--- config.mk ---
export PLATFORM = asap7
export DESIGN_NAME = qspi_target_flat
export DESIGN_NICKNAME = d
export VERILOG_FILES = /design/src/rtl/qspi_pkg.sv /design/src/rtl/qspi_if.sv /design/src/rtl/qspi_sync_edge.sv /design/src/rtl/qspi_target.sv /design/src/flat_wrapper.sv
export SDC_FILE = /design/constraint.sdc
export NUM_CORES = 1
export LEC_CHECK = 0
export BUFFER_PORTS_ARGS = -buffer_cell BUFx4_ASAP7_75t_R
export CELL_PAD_IN_SITES_DETAIL_PLACEMENT = 1
export CELL_PAD_IN_SITES_GLOBAL_PLACEMENT = 1
export CORE_MARGIN = 1
export CORE_UTILIZATION = 52
export CORNER = WC
export DETAILED_ROUTE_END_ITERATION = 12
export GPL_ROUTABILITY_DRIVEN = 0
export PLACE_DENSITY = 0.95
export SYNTH_ARGS = -nofsm -noshare
export SYNTH_HDL_FRONTEND = slang
export SYNTH_HIERARCHICAL = 1
export SYNTH_MINIMUM_KEEP_SIZE = 0
export SYNTH_SLANG_ARGS = --single-unit
--- constraint.sdc ---
# times in ps, capacitances in fF
create_clock -name clk -period 1420 [get_ports clk]
set_input_delay 213 -clock clk [delete_from_list [all_inputs] [get_ports clk]]
set_output_delay 213 -clock clk [all_outputs]
set_load 2 [all_outputs]
--- src/rtl/qspi_pkg.sv ---
// Shared opcodes, frame geometry and FSM state encoding for the QSPI target.
package qspi_pkg;

    localparam logic [7:0] QSPI_CMD_QREAD  = 8'hEB;
    localparam logic [7:0] QSPI_CMD_QWRITE = 8'h38;

    localparam int unsigned ADDR_NIBBLES = 6;
    localparam int unsigned CMD_BITS     = 8;

    typedef enum logic [2:0] {
        StIdle,
        StCmd,
        StAddr,
        StDummy,
        StRdata,
        StWdata,
        StIgnore
    } qspi_state_e;

endpackage

--- src/rtl/qspi_if.sv ---
// QSPI pin bundle plus the byte-wide SRAM port served by the target.
interface qspi_if
    import qspi_pkg::*;
#(
    parameter int unsigned MEM_AW = 8
) ();

    logic              qspi_sck;
    logic              qspi_cs_n;
    logic [3:0]        qspi_io_in;
    logic [3:0]        qspi_io_out;
    logic [3:0]        qspi_io_oe;
    logic [MEM_AW-1:0] mem_addr;
    logic [7:0]        mem_wdata;
    logic              mem_we;
    logic              mem_re;
    logic [7:0]        mem_rdata;

    // Host and SRAM side.
    modport master (
        output qspi_sck, qspi_cs_n, qspi_io_in, mem_rdata,
        input  qspi_io_out, qspi_io_oe, mem_addr, mem_wdata, mem_we, mem_re
    );

    // Target side.
    modport slave (
        input  qspi_sck, qspi_cs_n, qspi_io_in, mem_rdata,
        output qspi_io_out, qspi_io_oe, mem_addr, mem_wdata, mem_we, mem_re
    );

endinterface

--- src/rtl/qspi_sync_edge.sv ---
// Two-flop synchroniser for an asynchronous level, with 1-clk rise/fall pulses.
module qspi_sync_edge #(
    parameter logic RESET_VAL = 1'b0
) (
    input  logic clk,
    input  logic rst,
    input  logic d,
    output logic q,
    output logic rise,
    output logic fall
);

    logic s1, s2, s3;

    // Synchronise, then keep one delayed copy for edge detection.
    always_ff @(posedge clk or posedge rst) begin
        if (rst) begin
            s1 <= RESET_VAL;
            s2 <= RESET_VAL;
            s3 <= RESET_VAL;
        end else begin
            s1 <= d;
            s2 <= s1;
            s3 <= s2;
        end
    end

    assign q    = s2;
    assign rise = s2 & ~s3;
    assign fall = ~s2 & s3;

endmodule

--- src/rtl/qspi_target.sv ---
// QSPI target: decodes quad read/write frames and serves them from a byte-wide SRAM port.
module qspi_target
    import qspi_pkg::*;
#(
    parameter int unsigned MEM_AW       = 8,
    parameter int unsigned DUMMY_CYCLES = 4
) (
    input  logic  clk,
    input  logic  rst,
    qspi_if.slave bus,
    output logic  busy
);

    logic sck_rise, sck_fall, unused_sck_level;
    logic cs_s, unused_cs_rise, unused_cs_fall;
    logic [3:0] io_meta, io_s;

    qspi_sync_edge #(
        .RESET_VAL (1'b0)
    ) u_sck_sync (
        .clk  (clk),
        .rst  (rst),
        .d    (bus.qspi_sck),
        .q    (unused_sck_level),
        .rise (sck_rise),
        .fall (sck_fall)
    );

    qspi_sync_edge #(
        .RESET_VAL (1'b1)
    ) u_cs_sync (
        .clk  (clk),
        .rst  (rst),
        .d    (bus.qspi_cs_n),
        .q    (cs_s),
        .rise (unused_cs_rise),
        .fall (unused_cs_fall)
    );

    // IO synchronised with the same latency as SCK, so it is stable on a rise pulse.
    always_ff @(posedge clk or posedge rst) begin
        if (rst) begin
            io_meta <= 4'h0;
            io_s    <= 4'h0;
        end else begin
            io_meta <= bus.qspi_io_in;
            io_s    <= io_meta;
        end
    end

    qspi_state_e       state;
    logic [3:0]        cnt;
    logic [7:0]        cmd_sh;
    logic [23:0]       addr_sh;
    logic [7:0]        data_sh;
    logic [7:0]        pf;
    logic [MEM_AW-1:0] addr;
    logic [3:0]        io_out;
    logic [3:0]        io_oe;
    logic [7:0]        wdata;
    logic              mem_we;
    logic              mem_re;
    logic              rd_pend;
    logic              nib_hi;

    logic [7:0]  cmd_next;
    logic [23:0] addr_next;
    logic        unused_addr;

    // Shift-in candidates for the command and address registers.
    always_comb begin
        cmd_next  = {cmd_sh[6:0], io_s[0]};
        addr_next = {addr_sh[19:0], io_s};
    end

    // Upper address bits are received but not stored beyond MEM_AW.
    assign unused_addr = ^{addr_sh[23:20], addr_next};

    // Capture SRAM read data the clk after each read strobe.
    always_ff @(posedge clk or posedge rst) begin
        if (rst) begin
            rd_pend <= 1'b0;
            pf      <= 8'h00;
        end else begin
            rd_pend <= mem_re;
            if (rd_pend) begin
                pf <= bus.mem_rdata;
            end
        end
    end

    // Frame FSM with registered pin and SRAM outputs; CS_n high always wins.
    always_ff @(posedge clk or posedge rst) begin
        if (rst) begin
            state   <= StIdle;
            cnt     <= 4'd0;
            cmd_sh  <= 8'h00;
            addr_sh <= 24'h0;
            data_sh <= 8'h00;
            addr    <= '0;
            io_out  <= 4'h0;
            io_oe   <= 4'h0;
            wdata   <= 8'h00;
            mem_we  <= 1'b0;
            mem_re  <= 1'b0;
            nib_hi  <= 1'b1;
        end else begin
            mem_we <= 1'b0;
            mem_re <= 1'b0;
            // Post-increment after a write strobe has been presented.
            if (mem_we) begin
                addr <= addr + MEM_AW'(1);
            end
            if (cs_s) begin
                state  <= StIdle;
                cnt    <= 4'd0;
                io_oe  <= 4'h0;
                io_out <= 4'h0;
                nib_hi <= 1'b1;
            end else begin
                case (state)
                    StIdle: begin
                        state <= StCmd;
                        cnt   <= 4'd0;
                    end
                    StCmd: begin
                        if (sck_rise) begin
                            cmd_sh <= cmd_next;
                            if (cnt == 4'(CMD_BITS - 1)) begin
                                cnt <= 4'd0;
                                if (cmd_next == QSPI_CMD_QREAD || cmd_next == QSPI_CMD_QWRITE) begin
                                    state <= StAddr;
                                end else begin
                                    state <= StIgnore;
                                end
                            end else begin
                                cnt <= cnt + 4'd1;
                            end
                        end
                    end
                    StAddr: begin
                        if (sck_rise) begin
                            addr_sh <= addr_next;
                            if (cnt == 4'(ADDR_NIBBLES - 1)) begin
                                cnt    <= 4'd0;
                                addr   <= addr_next[MEM_AW-1:0];
                                nib_hi <= 1'b1;
                                if (cmd_sh == QSPI_CMD_QREAD) begin
                                    mem_re <= 1'b1;
                                    state  <= StDummy;
                                end else begin
                                    state <= StWdata;
                                end
                            end else begin
                                cnt <= cnt + 4'd1;
                            end
                        end
                    end
                    StDummy: begin
                        if (sck_rise) begin
                            if (cnt == 4'(DUMMY_CYCLES - 1)) begin
                                cnt     <= 4'd0;
                                state   <= StRdata;
                                data_sh <= pf;
                                nib_hi  <= 1'b1;
                            end else begin
                                cnt <= cnt + 4'd1;
                            end
                        end
                    end
                    StRdata: begin
                        if (sck_fall) begin
                            io_oe <= 4'hF;
                            if (nib_hi) begin
                                // Start prefetch of the next byte while this one shifts out.
                                io_out <= data_sh[7:4];
                                addr   <= addr + MEM_AW'(1);
                                mem_re <= 1'b1;
                                nib_hi <= 1'b0;
                            end else begin
                                io_out  <= data_sh[3:0];
                                data_sh <= pf;
                                nib_hi  <= 1'b1;
                            end
                        end
                    end
                    StWdata: begin
                        if (sck_rise) begin
                            if (nib_hi) begin
                                data_sh[7:4] <= io_s;
                                nib_hi       <= 1'b0;
                            end else begin
                                wdata  <= {data_sh[7:4], io_s};
                                mem_we <= 1'b1;
                                nib_hi <= 1'b1;
                            end
                        end
                    end
                    StIgnore: begin
                        state <= StIgnore;
                    end
                    default: begin
                        state <= StIdle;
                    end
                endcase
            end
        end
    end

    assign bus.qspi_io_out = io_out;
    assign bus.qspi_io_oe  = io_oe;
    assign bus.mem_addr    = addr;
    assign bus.mem_wdata   = wdata;
    assign bus.mem_we      = mem_we;
    assign bus.mem_re      = mem_re;

    assign busy = ~cs_s && (state != StIdle);

endmodule
--- src/flat_wrapper.sv ---
// flat-port wrapper written by rule: the top's interface ports become plain ports
module qspi_target_flat import qspi_pkg::*;
#(
    parameter int unsigned MEM_AW       = 8,
    parameter int unsigned DUMMY_CYCLES = 4
)
  (clk, rst, busy, bus_qspi_sck, bus_qspi_cs_n, bus_qspi_io_in, bus_mem_rdata, bus_qspi_io_out, bus_qspi_io_oe, bus_mem_addr, bus_mem_wdata, bus_mem_we, bus_mem_re);
  qspi_if #(.MEM_AW(MEM_AW)) bus_i ();
  input  logic clk;
  input  logic rst;
  output logic busy;
  input wire logic [$bits(bus_i.qspi_sck)-1:0] bus_qspi_sck;
  input wire logic [$bits(bus_i.qspi_cs_n)-1:0] bus_qspi_cs_n;
  input wire logic [$bits(bus_i.qspi_io_in)-1:0] bus_qspi_io_in;
  input wire logic [$bits(bus_i.mem_rdata)-1:0] bus_mem_rdata;
  output wire logic [$bits(bus_i.qspi_io_out)-1:0] bus_qspi_io_out;
  output wire logic [$bits(bus_i.qspi_io_oe)-1:0] bus_qspi_io_oe;
  output wire logic [$bits(bus_i.mem_addr)-1:0] bus_mem_addr;
  output wire logic [$bits(bus_i.mem_wdata)-1:0] bus_mem_wdata;
  output wire logic [$bits(bus_i.mem_we)-1:0] bus_mem_we;
  output wire logic [$bits(bus_i.mem_re)-1:0] bus_mem_re;
  assign bus_i.qspi_sck = bus_qspi_sck;
  assign bus_i.qspi_cs_n = bus_qspi_cs_n;
  assign bus_i.qspi_io_in = bus_qspi_io_in;
  assign bus_i.mem_rdata = bus_mem_rdata;
  assign bus_qspi_io_out = bus_i.qspi_io_out;
  assign bus_qspi_io_oe = bus_i.qspi_io_oe;
  assign bus_mem_addr = bus_i.mem_addr;
  assign bus_mem_wdata = bus_i.mem_wdata;
  assign bus_mem_we = bus_i.mem_we;
  assign bus_mem_re = bus_i.mem_re;
  qspi_target #(.MEM_AW(MEM_AW), .DUMMY_CYCLES(DUMMY_CYCLES)) u_core (.clk(clk), .rst(rst), .bus(bus_i), .busy(busy));
endmodule
==> results.tsv, run 1 <==
stage	metric	value	unit
status	status	finished, final reports clean	
cts	CTS Hold Bufs	0	
timing	final hold violations	0	
timing	Worst Max-Slew Pin Slew	231.8	ps
final_layout	most frequent cells in the layout	DFFASRHQNx1 (73), TIEHIx1 (73), INVx1 (58)	
global_routing	largest net degree at the start of global routing	41	
timing	Layout Skew	9.958	ps
drt	routed vias	3895	
global_routing	M4 Use GR	0.02895	
cts	CTS Buffer Depth	2	
worst_setup_path	setup slack, reg-to-reg	827	ps
timing	Worst slew margin	0.2757	
drt	Routed WL per cell	1.920	um
logic_synthesis	warnings from Yosys	35	
cts	CTS tree	done	
worst_setup_path	Worst setup SP type	flop	
drt	DRC	0	
place	Inst Count DP	557	
min_path	Worst Hold Class	reg -> reg	
die	die area	153.8	sq um
die	core box area	106.4	sq um
cts	postcts setup bufs	0	
worst_setup_path	r2r startpoint	u_core/state[2]$_DFFE_PP0P_	
die	Die X	12.40	um
timing	maximum clock rate	1446	MHz
pwr	Pleak	689.6	nW
global_routing	global-route usage over all layers	0.09079	
worst_setup_path	critical path required time	1207	ps
timing	Final min period	691.6	ps
worst_setup_path	worst endpoint data arrival time	479	ps
global_routing	M3 GRT Util	0.1897	
worst_setup_path	worst reg2reg endpoint	u_core/bus.mem_wdata[3]$_DFFE_PP0P_	
min_path	hold-critical path endpoint	u_core/io_s[2]$_DFF_PP0_	
drt	1st-pass router iterations	3	
cts	CTS Sinks	73	
final_layout	antenna diode count	0	
worst_setup_path	critical path fanouts, max	16	
timing	Period Utilization, post-route	0.4871	
final_layout	Filler cells	792	
final_layout	area delta synth->final	15.42	%
cts	Resize count post-CTS	0	
die	# IOs	43	
global_routing	M2 usage	0.2001	
logic_synthesis	Post-Synthesis Cells	398	
final_layout	nets	508	
global_routing	vias in the first global route	3655	
global_routing	grt ovf	0	
min_path	Worst Hold Path Cells	1	
timing	Final Slew Violations	0	
drt	Antenna Nets Post-Route	0	
cts	H-tree Lvls	3	
place	DPL Wire Length	831.9	um
final_layout	Finished Layout Cells	572	
timing	RSZ-0062 raised after global routing	no	
global_routing	first-pass GRT wire length	1789	um
cts	Root Buffer	BUFx2	
die	std cell rows	38	
timing	Setup violations, final	0	
die	die extent in y	12.40	um
logic_synthesis	synthesized area per cell	0.1413	sq um
cts	worst-skew pair later-pin latency	98	ps
min_path	hold_sp	u_core/io_meta[2]$_DFF_PP0_	
worst_setup_path	CP endpoint kind	output port	
pwr	Pwr Density	2179	mW/mm^2
flow_run	max cap viols	0	
cts	register clock-pin slew on the reported worst setup and hold paths	57	ps
final_layout	share of layout cells above drive strength 1	0.2520	
worst_setup_path	Setup Crit Path Kind	reg -> out	
cts	CTS Buf Count	9	
drt	initial drt markers	93	
worst_setup_path	r2r worst-path depth	4	
drt	drt total wl	1098	um
die	Initial Utilization	0.5288	
logic_synthesis	Cell Area, Synth	56.25	sq um
pwr	worst vdd ir	0.0007699	V
timing	setup TNS	0	ps
drt	vias per cell	6.809	
place	port buffer count	42	
global_routing	busiest metal layer after global routing	M2	
critical path, stage by stage, from the launching register on:
cell and delay [ps]:
DFFASRHQNx1 168, INVx1 109, OA21x2 64, BUFx4 38
report_power, final:
part,leakage [nW],internal (mW),switching [mW]
logic,516,0.0271,0.0252
registers,155,0.0504,0.0125
clock network,19.0,0.00900,0.0165
flip-flops by register name, indices dropped and copies added (netlist names):
| register | cells |
|---|---|
| u_core/u_cs_sync/q | 1 |
| u_core/u_sck_sync/q | 1 |
| u_core/cnt | 4 |
| u_core/io_s | 4 |
| u_core/io_meta | 4 |
| u_core/data_sh | 8 |
| u_core/rd_pend | 1 |
| u_core/pf | 8 |
| u_core/bus.mem_addr | 8 |
| u_core/u_cs_sync/s1 | 1 |
| u_core/addr_sh | 4 |
| u_core/bus.mem_re | 1 |
| u_core/bus.mem_we | 1 |
| u_core/bus.mem_wdata | 8 |
| u_core/cmd_sh | 8 |
| u_core/u_sck_sync/s3 | 1 |
| u_core/bus.qspi_io_out | 4 |
| u_core/state | 3 |
| u_core/nib_hi | 1 |
| u_core/bus.qspi_io_oe | 1 |
| u_core/u_sck_sync/s1 | 1 |
stage by stage:
step	instance area [sq um]	util	hold WS [ps]	total power, mW	setup slack [ps]
4_1_cts	64.92	0.6103	66.59	0.1411	732.8
2_1_floorplan	59.31	-	67.23	0.1089	790.9
6_report	64.92	0.6103	66.59	0.1414	728.4
3_3_place_gp	63.66	0.5984	67.88	0.1147	858.4
5_1_grt	64.92	0.6103	68.12	0.1469	706.9
3_5_place_dp	63.66	0.5984	68.22	0.1164	842.2
routing by layer:
metal | wire [um] | part of all wire
M7 | 0 | 0
M6 | 0 | 0
M5 | 34 | 0.031
M4 | 97 | 0.088
M3 | 569 | 0.52
M2 | 396 | 0.36
cell type report:
type	count	area, sq um	area share
inverters	61	2.785	0.04289
multi-input cells	231	23.43	0.3609
well taps	76	2.216	0.03413
clock buffers	11	0.9331	0.01437
repair buffers	43	4.359	0.06715
tie cells	73	3.193	0.04918
clock inverters	4	0.3353	0.005165
flip-flops and latches	73	27.67	0.4262
how the worst max path moves through the flow:
stage                                            from                                   to  slack [ps]
after floorplan                                   rst            u_core/nib_hi$_DFFE_PP1P_         791
after global placement    u_core/state[2]$_DFFE_PP0P_  u_core/bus.mem_wdata[4]$_DFFE_PP0P_         858
after detailed placement  u_core/state[2]$_DFFE_PP0P_  u_core/bus.mem_wdata[5]$_DFFE_PP0P_         842
after CTS                 u_core/state[1]$_DFFE_PP0P_                                 busy         733
after global routing      u_core/state[1]$_DFFE_PP0P_                                 busy         707
final                     u_core/state[1]$_DFFE_PP0P_                                 busy         728
No activity file was read; power rests on OpenSTA's default activity.
==> inputs of run 2 (changes only) <==
--- a/config.mk
+++ b/config.mk
@@ -9,11 +9,11 @@
 export CELL_PAD_IN_SITES_DETAIL_PLACEMENT = 1
 export CELL_PAD_IN_SITES_GLOBAL_PLACEMENT = 1
 export CORE_MARGIN = 1
-export CORE_UTILIZATION = 52
+export CORE_UTILIZATION = 48
 export CORNER = WC
 export DETAILED_ROUTE_END_ITERATION = 12
 export GPL_ROUTABILITY_DRIVEN = 0
-export PLACE_DENSITY = 0.95
+export PLACE_DENSITY = 0.93
 export SYNTH_ARGS = -nofsm -noshare
 export SYNTH_HDL_FRONTEND = slang
 export SYNTH_HIERARCHICAL = 1
==> constraint.sdc (replaced) <==
# times in ps, capacitances in fF
create_clock -name clk -period 720 [get_ports clk]
set_input_delay 108 -clock clk [delete_from_list [all_inputs] [get_ports clk]]
set_output_delay 108 -clock clk [all_outputs]
set_load 2 [all_outputs]
==> run 2 against run 1 <==
Effect of this change: sequential cell count unchanged; critical path depth up 2; sequential share of layout area down 0.56 points; count of clock-buffer cells in the layout unchanged; core utilization down 2.9 points; clock power up 140%; final area up 1.3%; die area up 7.0%; largest power group unchanged.
==> results.tsv, run 2 (same netlist as run 1, synthesis figures left out) <==
stage	metric	value	unit	change
status	status	finished, final reports clean		unchanged
global_routing	first-pass GRT wire length	1839	um	was 1789 um
global_routing	grt ovf	0		unchanged
timing	Period Utilization, post-route	0.7501		
cts	worst-skew pair later-pin latency	93	ps	was 98 ps
worst_setup_path	worst endpoint data arrival time	432	ps	was 479 ps
final_layout	nets	511		was 508
flow_run	max cap viols	0		unchanged
place	Placed Area	63.93	sq um	was 63.66 sq um
die	die extent in y	12.83	um	was 12.40 um
die	Initial Utilization	0.4971		was 0.5288
global_routing	largest net degree at the start of global routing	45		was 41
timing	Setup violations, final	0		unchanged
place	port buffer count	42		unchanged
cts	CTS Buf Count	9		unchanged
pwr	overall power	0.2899	mW	was 0.1414 mW
final_layout	share of layout cells above drive strength 1	0.2580		was 0.2520
timing	Worst slew margin	0.3251		was 0.2757
cts	postcts setup bufs	0		unchanged
pwr	Pleak	701.3	nW	was 689.6 nW
worst_setup_path	Worst setup SP type	flop		unchanged
die	# IOs	43		unchanged
cts	CTS Buffer Depth	2		unchanged
cts	Resize count post-CTS	0		unchanged
die	Die X	12.83	um	was 12.40 um
place	Inst Count DP	562		was 557
timing	Worst Max-Slew Pin Slew	216.0	ps	was 231.8 ps
worst_setup_path	critical path fanouts, max	20		was 16
drt	routed vias	3937		was 3895
timing	final hold violations	0		unchanged
cts	CTS Sinks	73		unchanged
global_routing	vias in the first global route	3850		was 3655
global_routing	global-route usage over all layers	0.08684		was 0.09079
final_layout	area delta synth->final	16.95	%	was 15.42%
timing	Final Slew Violations	0		unchanged
drt	WL M2	375	um	was 396 um
die	core box area	113.2	sq um	was 106.4 sq um
die	die area	164.5	sq um	was 153.8 sq um
final_layout	antenna diode count	0		unchanged
timing	maximum clock rate	1852	MHz	
timing	Final min period	540.1	ps	
cts	CTS tree	done		unchanged
drt	drt total wl	1117	um	was 1098 um
drt	initial drt markers	98		was 93
die	std cell rows	39		was 38
drt	Routed WL per cell	1.933	um	was 1.920 um
worst_setup_path	Setup Crit Path Kind	reg -> out		unchanged
cts	Root Buffer	BUFx4		was BUFx2
drt	M4 WL	108	um	was 97 um
drt	vias per cell	6.811		was 6.809
cts	register clock-pin slew on the reported worst setup and hold paths	36	ps	was 57 ps
drt	1st-pass router iterations	4		was 3
pwr	Pwr Density	4406	mW/mm^2	was 2179 mW/mm^2
timing	RSZ-0062 raised after global routing	no		unchanged
final_layout	final instance area	65.79	sq um	was 64.92 sq um
cts	H-tree Lvls	3		unchanged
worst_setup_path	CP endpoint kind	output port		unchanged
final_layout	Finished Layout Cells	578		was 572
worst_setup_path	critical path required time	612	ps	was 1207 ps
cts	CTS Hold Bufs	0		unchanged
place	DPL Wire Length	842.9	um	was 831.9 um
timing	Layout Skew	5.979	ps	was 9.958 ps
timing	setup TNS	0	ps	unchanged
drt	M3 WL	607	um	was 569 um
pwr	worst vdd ir	0.001562	V	was 0.0007699 V
final_layout	most frequent cells in the layout	DFFASRHQNx1 (73), TIEHIx1 (73), INVx1 (58)		unchanged
min_path	Worst Hold Class	in -> reg		was reg -> reg
drt	DRC	0		unchanged
drt	Antenna Nets Post-Route	0		unchanged
## run 2: metrics by stage
| step | setup slack (ps) | utilization | hold slack [ps] |
|---|---|---|---|
| global placement | 202.1 | 0.5650 | 67.72 |
| floorplan | 195.9 | - | 67.23 |
| finish | 179.9 | 0.5814 | 22.77 |
| detailed placement | 191.0 | 0.5650 | 68.08 |
| global route | 157.0 | 0.5814 | 13.59 |
| CTS | 175.7 | 0.5814 | 18.92 |
## run 2: path summary, 6_finish.rpt
| check | startpoint | endpoint | slack (ps) | depth (start not counted) |
|---|---|---|---|---|
| worst max-delay path | u_core/u_cs_sync/q$_DFF_PP1_ | busy | 180 | 5 |
| worst min-delay path | bus_qspi_io_in[1] | u_core/io_meta[1]$_DFF_PP0_ | 23 | 1 |
| worst max register to register | u_core/state[0]$_DFFE_PP0P_ | u_core/bus.mem_wdata[1]$_DFFE_PP0P_ | 181 | 3 |
| worst min register to register | u_core/u_sck_sync/s1$_DFF_PP0_ | u_core/u_sck_sync/q$_DFF_PP0_ | 66 | 1 |
| max in group asynchronous | rst | u_core/bus.mem_wdata[4]$_DFFE_PP0P_ | 466 | 3 |
| min in group asynchronous | rst | u_core/u_cs_sync/s1$_DFF_PP1_ | 29 | 2 |
## run 2: final cells by class
type | count | area, sq um
inverter | 61 | 2.785
clock buffer | 11 | 1.196
sequential | 73 | 27.67
fill | 800 | 47.37
multi-input combinational | 231 | 23.43
clock inverter | 5 | 0.6561
tap | 78 | 2.274
tie | 73 | 3.193
timing repair buffer | 46 | 4.578
## run 2: report_power, final
part / switching, mW / internal [mW] / total (mW) / leakage (nW)
clock network: 0.0345 / 0.0262 / 0.0607 / 27.2
logic: 0.0557 / 0.0540 / 0.110 / 519
registers: 0.0191 / 0.0996 / 0.119 / 155
## run 2: routing by layer
metal,track usage,vias up,part of all wire
M5,0.02433,0,0.023
M6,0,0,0
M3,0.1900,263,0.54
M7,0,-,0
M2,0.1806,2193,0.34
M4,0.02720,34,0.097
M1,-,1447,-
## run 2: critical path: stages, from the launching register on
cell,delay (ps)
DFFASRHQNx1,110
INVx4,43
INVx1,25
BUFx2,66
OA21x2,46
BUFx4,43
==> inputs of run 3 (changes only) <==
--- a/config.mk
+++ b/config.mk
@@ -9,11 +9,11 @@
 export CELL_PAD_IN_SITES_DETAIL_PLACEMENT = 1
 export CELL_PAD_IN_SITES_GLOBAL_PLACEMENT = 1
 export CORE_MARGIN = 1
-export CORE_UTILIZATION = 48
+export CORE_UTILIZATION = 43
 export CORNER = WC
 export DETAILED_ROUTE_END_ITERATION = 12
 export GPL_ROUTABILITY_DRIVEN = 0
-export PLACE_DENSITY = 0.93
+export PLACE_DENSITY = 0.89
 export SYNTH_ARGS = -nofsm -noshare
 export SYNTH_HDL_FRONTEND = slang
 export SYNTH_HIERARCHICAL = 1
==> constraint.sdc (replaced) <==
# times in ps, capacitances in fF
create_clock -name clk -period 495 [get_ports clk]
set_input_delay 74.25 -clock clk [delete_from_list [all_inputs] [get_ports clk]]
set_output_delay 74.25 -clock clk [all_outputs]
set_load 2 [all_outputs]
==> run 3 against run 2 <==
Effect of this change: sequential cell count unchanged; critical endpoint unchanged; sequential share of layout area decreased by 0.76 points; critical path depth is 1 lower; largest cell class unchanged.
==> results.tsv, run 3 (same netlist as run 1, synthesis figures left out) <==
stage	metric	value	unit	change
drt	WL M2	407	um	was 375 um
pwr	worst vdd ir	0.002077	V	was 0.001562 V
cts	worst-skew pair later-pin latency	92	ps	was 93 ps
die	std cell rows	42		was 39
timing	Final min period	471.1	ps	
global_routing	grt ovf	0		unchanged
final_layout	area delta synth->final	19.10	%	was 16.95%
worst_setup_path	Setup Crit Path Kind	reg -> out		unchanged
drt	routed vias	3897		was 3937
pwr	Pleak	723.5	nW	was 701.3 nW
final_layout	Finished Layout Cells	598		was 578
drt	DRC	0		unchanged
final_layout	final instance area	67.00	sq um	was 65.79 sq um
worst_setup_path	Worst setup SP type	flop		unchanged
final_layout	antenna diode count	0		unchanged
drt	M3 WL	598	um	was 607 um
timing	Layout Skew	5.560	ps	was 5.979 ps
timing	maximum clock rate	2123	MHz	
die	Die X	13.44	um	was 12.83 um
die	die extent in y	13.44	um	was 12.83 um
drt	drt total wl	1134	um	was 1117 um
final_layout	Final Util	0.5185		was 0.5814
global_routing	global-route usage over all layers	0.07956		was 0.08684
place	DPL Wire Length	845.9	um	was 842.9 um
drt	M4 WL	103	um	was 108 um
timing	final hold violations	0		unchanged
timing	Final Slew Violations	0		unchanged
worst_setup_path	worst endpoint data arrival time	397	ps	was 432 ps
timing	Setup WS post-layout	23.90	ps	was 179.9 ps
final_layout	share of layout cells above drive strength 1	0.2802		was 0.2580
worst_setup_path	CP endpoint kind	output port		unchanged
place	Placed Area	64.72	sq um	was 63.93 sq um
place	port buffer count	42		unchanged
status	status	finished, final reports clean		unchanged
global_routing	vias in the first global route	3762		was 3850
cts	postcts setup bufs	0		unchanged
drt	Antenna Nets Post-Route	0		unchanged
final_layout	most frequent cells in the layout	DFFASRHQNx1 (73), TIEHIx1 (73), INVx1 (57)		was DFFASRHQNx1 (73), TIEHIx1 (73), INVx1 (58)
die	Initial Utilization	0.4353		was 0.4971
timing	setup TNS	0	ps	unchanged
timing	Hold WS	17.22	ps	was 22.77 ps
final_layout	Filler cells	885		was 800
worst_setup_path	critical path required time	421	ps	was 612 ps
worst_setup_path	critical path fanouts, max	18		was 20
place	Inst Count DP	576		was 562
drt	initial drt markers	99		was 98
die	core box area	129.2	sq um	was 113.2 sq um
cts	CTS Buffer Depth	2		unchanged
die	die area	180.6	sq um	was 164.5 sq um
place	worst slack, placed	44.67	ps	was 191.0 ps
drt	vias per cell	6.517		was 6.811
cts	CTS Sinks	73		unchanged
timing	RSZ-0062 raised after global routing	no		unchanged
cts	Root Buffer	BUFx4		unchanged
drt	Routed WL per cell	1.896	um	was 1.933 um
cts	register clock-pin slew on the reported worst setup and hold paths	33	ps	was 36 ps
timing	Setup violations, final	0		unchanged
final_layout	nets	526		was 511
cts	H-tree Lvls	3		unchanged
timing	Period Utilization, post-route	0.9517		
timing	Worst Max-Slew Pin Slew	207.0	ps	was 216.0 ps
min_path	Worst Hold Class	in -> reg		unchanged
cts	CTS tree	done		unchanged
die	# IOs	43		unchanged
global_routing	first-pass GRT wire length	1827	um	was 1839 um
pwr	Pwr Density	6415	mW/mm^2	was 4406 mW/mm^2
timing	Worst slew margin	0.3530		was 0.3251
drt	1st-pass router iterations	4		unchanged
flow_run	max cap viols	0		unchanged
cts	CTS Buf Count	9		unchanged
pwr	overall power	0.4298	mW	was 0.2899 mW
global_routing	largest net degree at the start of global routing	44		was 45
## run 3: power by group
group	switching [mW]	internal (mW)
Combinational	0.0878	0.0812
Clock	0.0449	0.0479
Sequential	0.0223	0.145
## run 3: cell type report
| cell class | instances | area, sq um | share of cell area |
|---|---|---|---|
| clock buffer | 14 | 1.648 | 0.02459 |
| clock inverter | 1 | 0.08748 | 0.001306 |
| inverter | 61 | 2.799 | 0.04178 |
| multi-input combinational | 231 | 23.43 | 0.3497 |
| sequential | 73 | 27.67 | 0.4131 |
| tap | 84 | 2.449 | 0.03656 |
| tie | 73 | 3.193 | 0.04766 |
| timing repair buffer | 61 | 5.715 | 0.08531 |
## run 3: layer usage
metal	vias to the layer above	global-route usage	part of all wire
M1	1475	-	-
M2	2179	0.1720	0.36
M3	204	0.1669	0.53
M4	39	0.02707	0.091
M5	0	0.02251	0.022
M6	0	0	0
M7	-	0	0
## run 3: worst paths after layout
path | from | end | slack [ps] | cells after the start
min | bus_qspi_io_in[3] | u_core/io_meta[3]$_DFF_PP0_ | 17 | 2
max | u_core/state[2]$_DFFE_PP0P_ | busy | 24 | 4
min in group asynchronous | rst | u_core/u_cs_sync/s1$_DFF_PP1_ | 24 | 3
min reg2reg | u_core/io_meta[1]$_DFF_PP0_ | u_core/io_s[1]$_DFF_PP0_ | 64 | 1
max reg2reg | u_core/state[0]$_DFFE_PP0P_ | u_core/bus.mem_addr[2]$_DFF_PP0_ | 36 | 6
max in group asynchronous | rst | u_core/addr_sh[3]$_DFFE_PP0P_ | 283 | 4
## run 3: worst max-delay path, stage by stage (launching register included)
cell         delay, ps
DFFASRHQNx1        103
BUFx2               75
NAND2x1             47
OA21x2              42
BUFx4               38
## run 3: what timing repair did
item,in CTS,in global routing
hold buffers,7,0
endpoints found under the hold margin,11,0
resized for setup,1,1
endpoints found under the setup margin,1,1
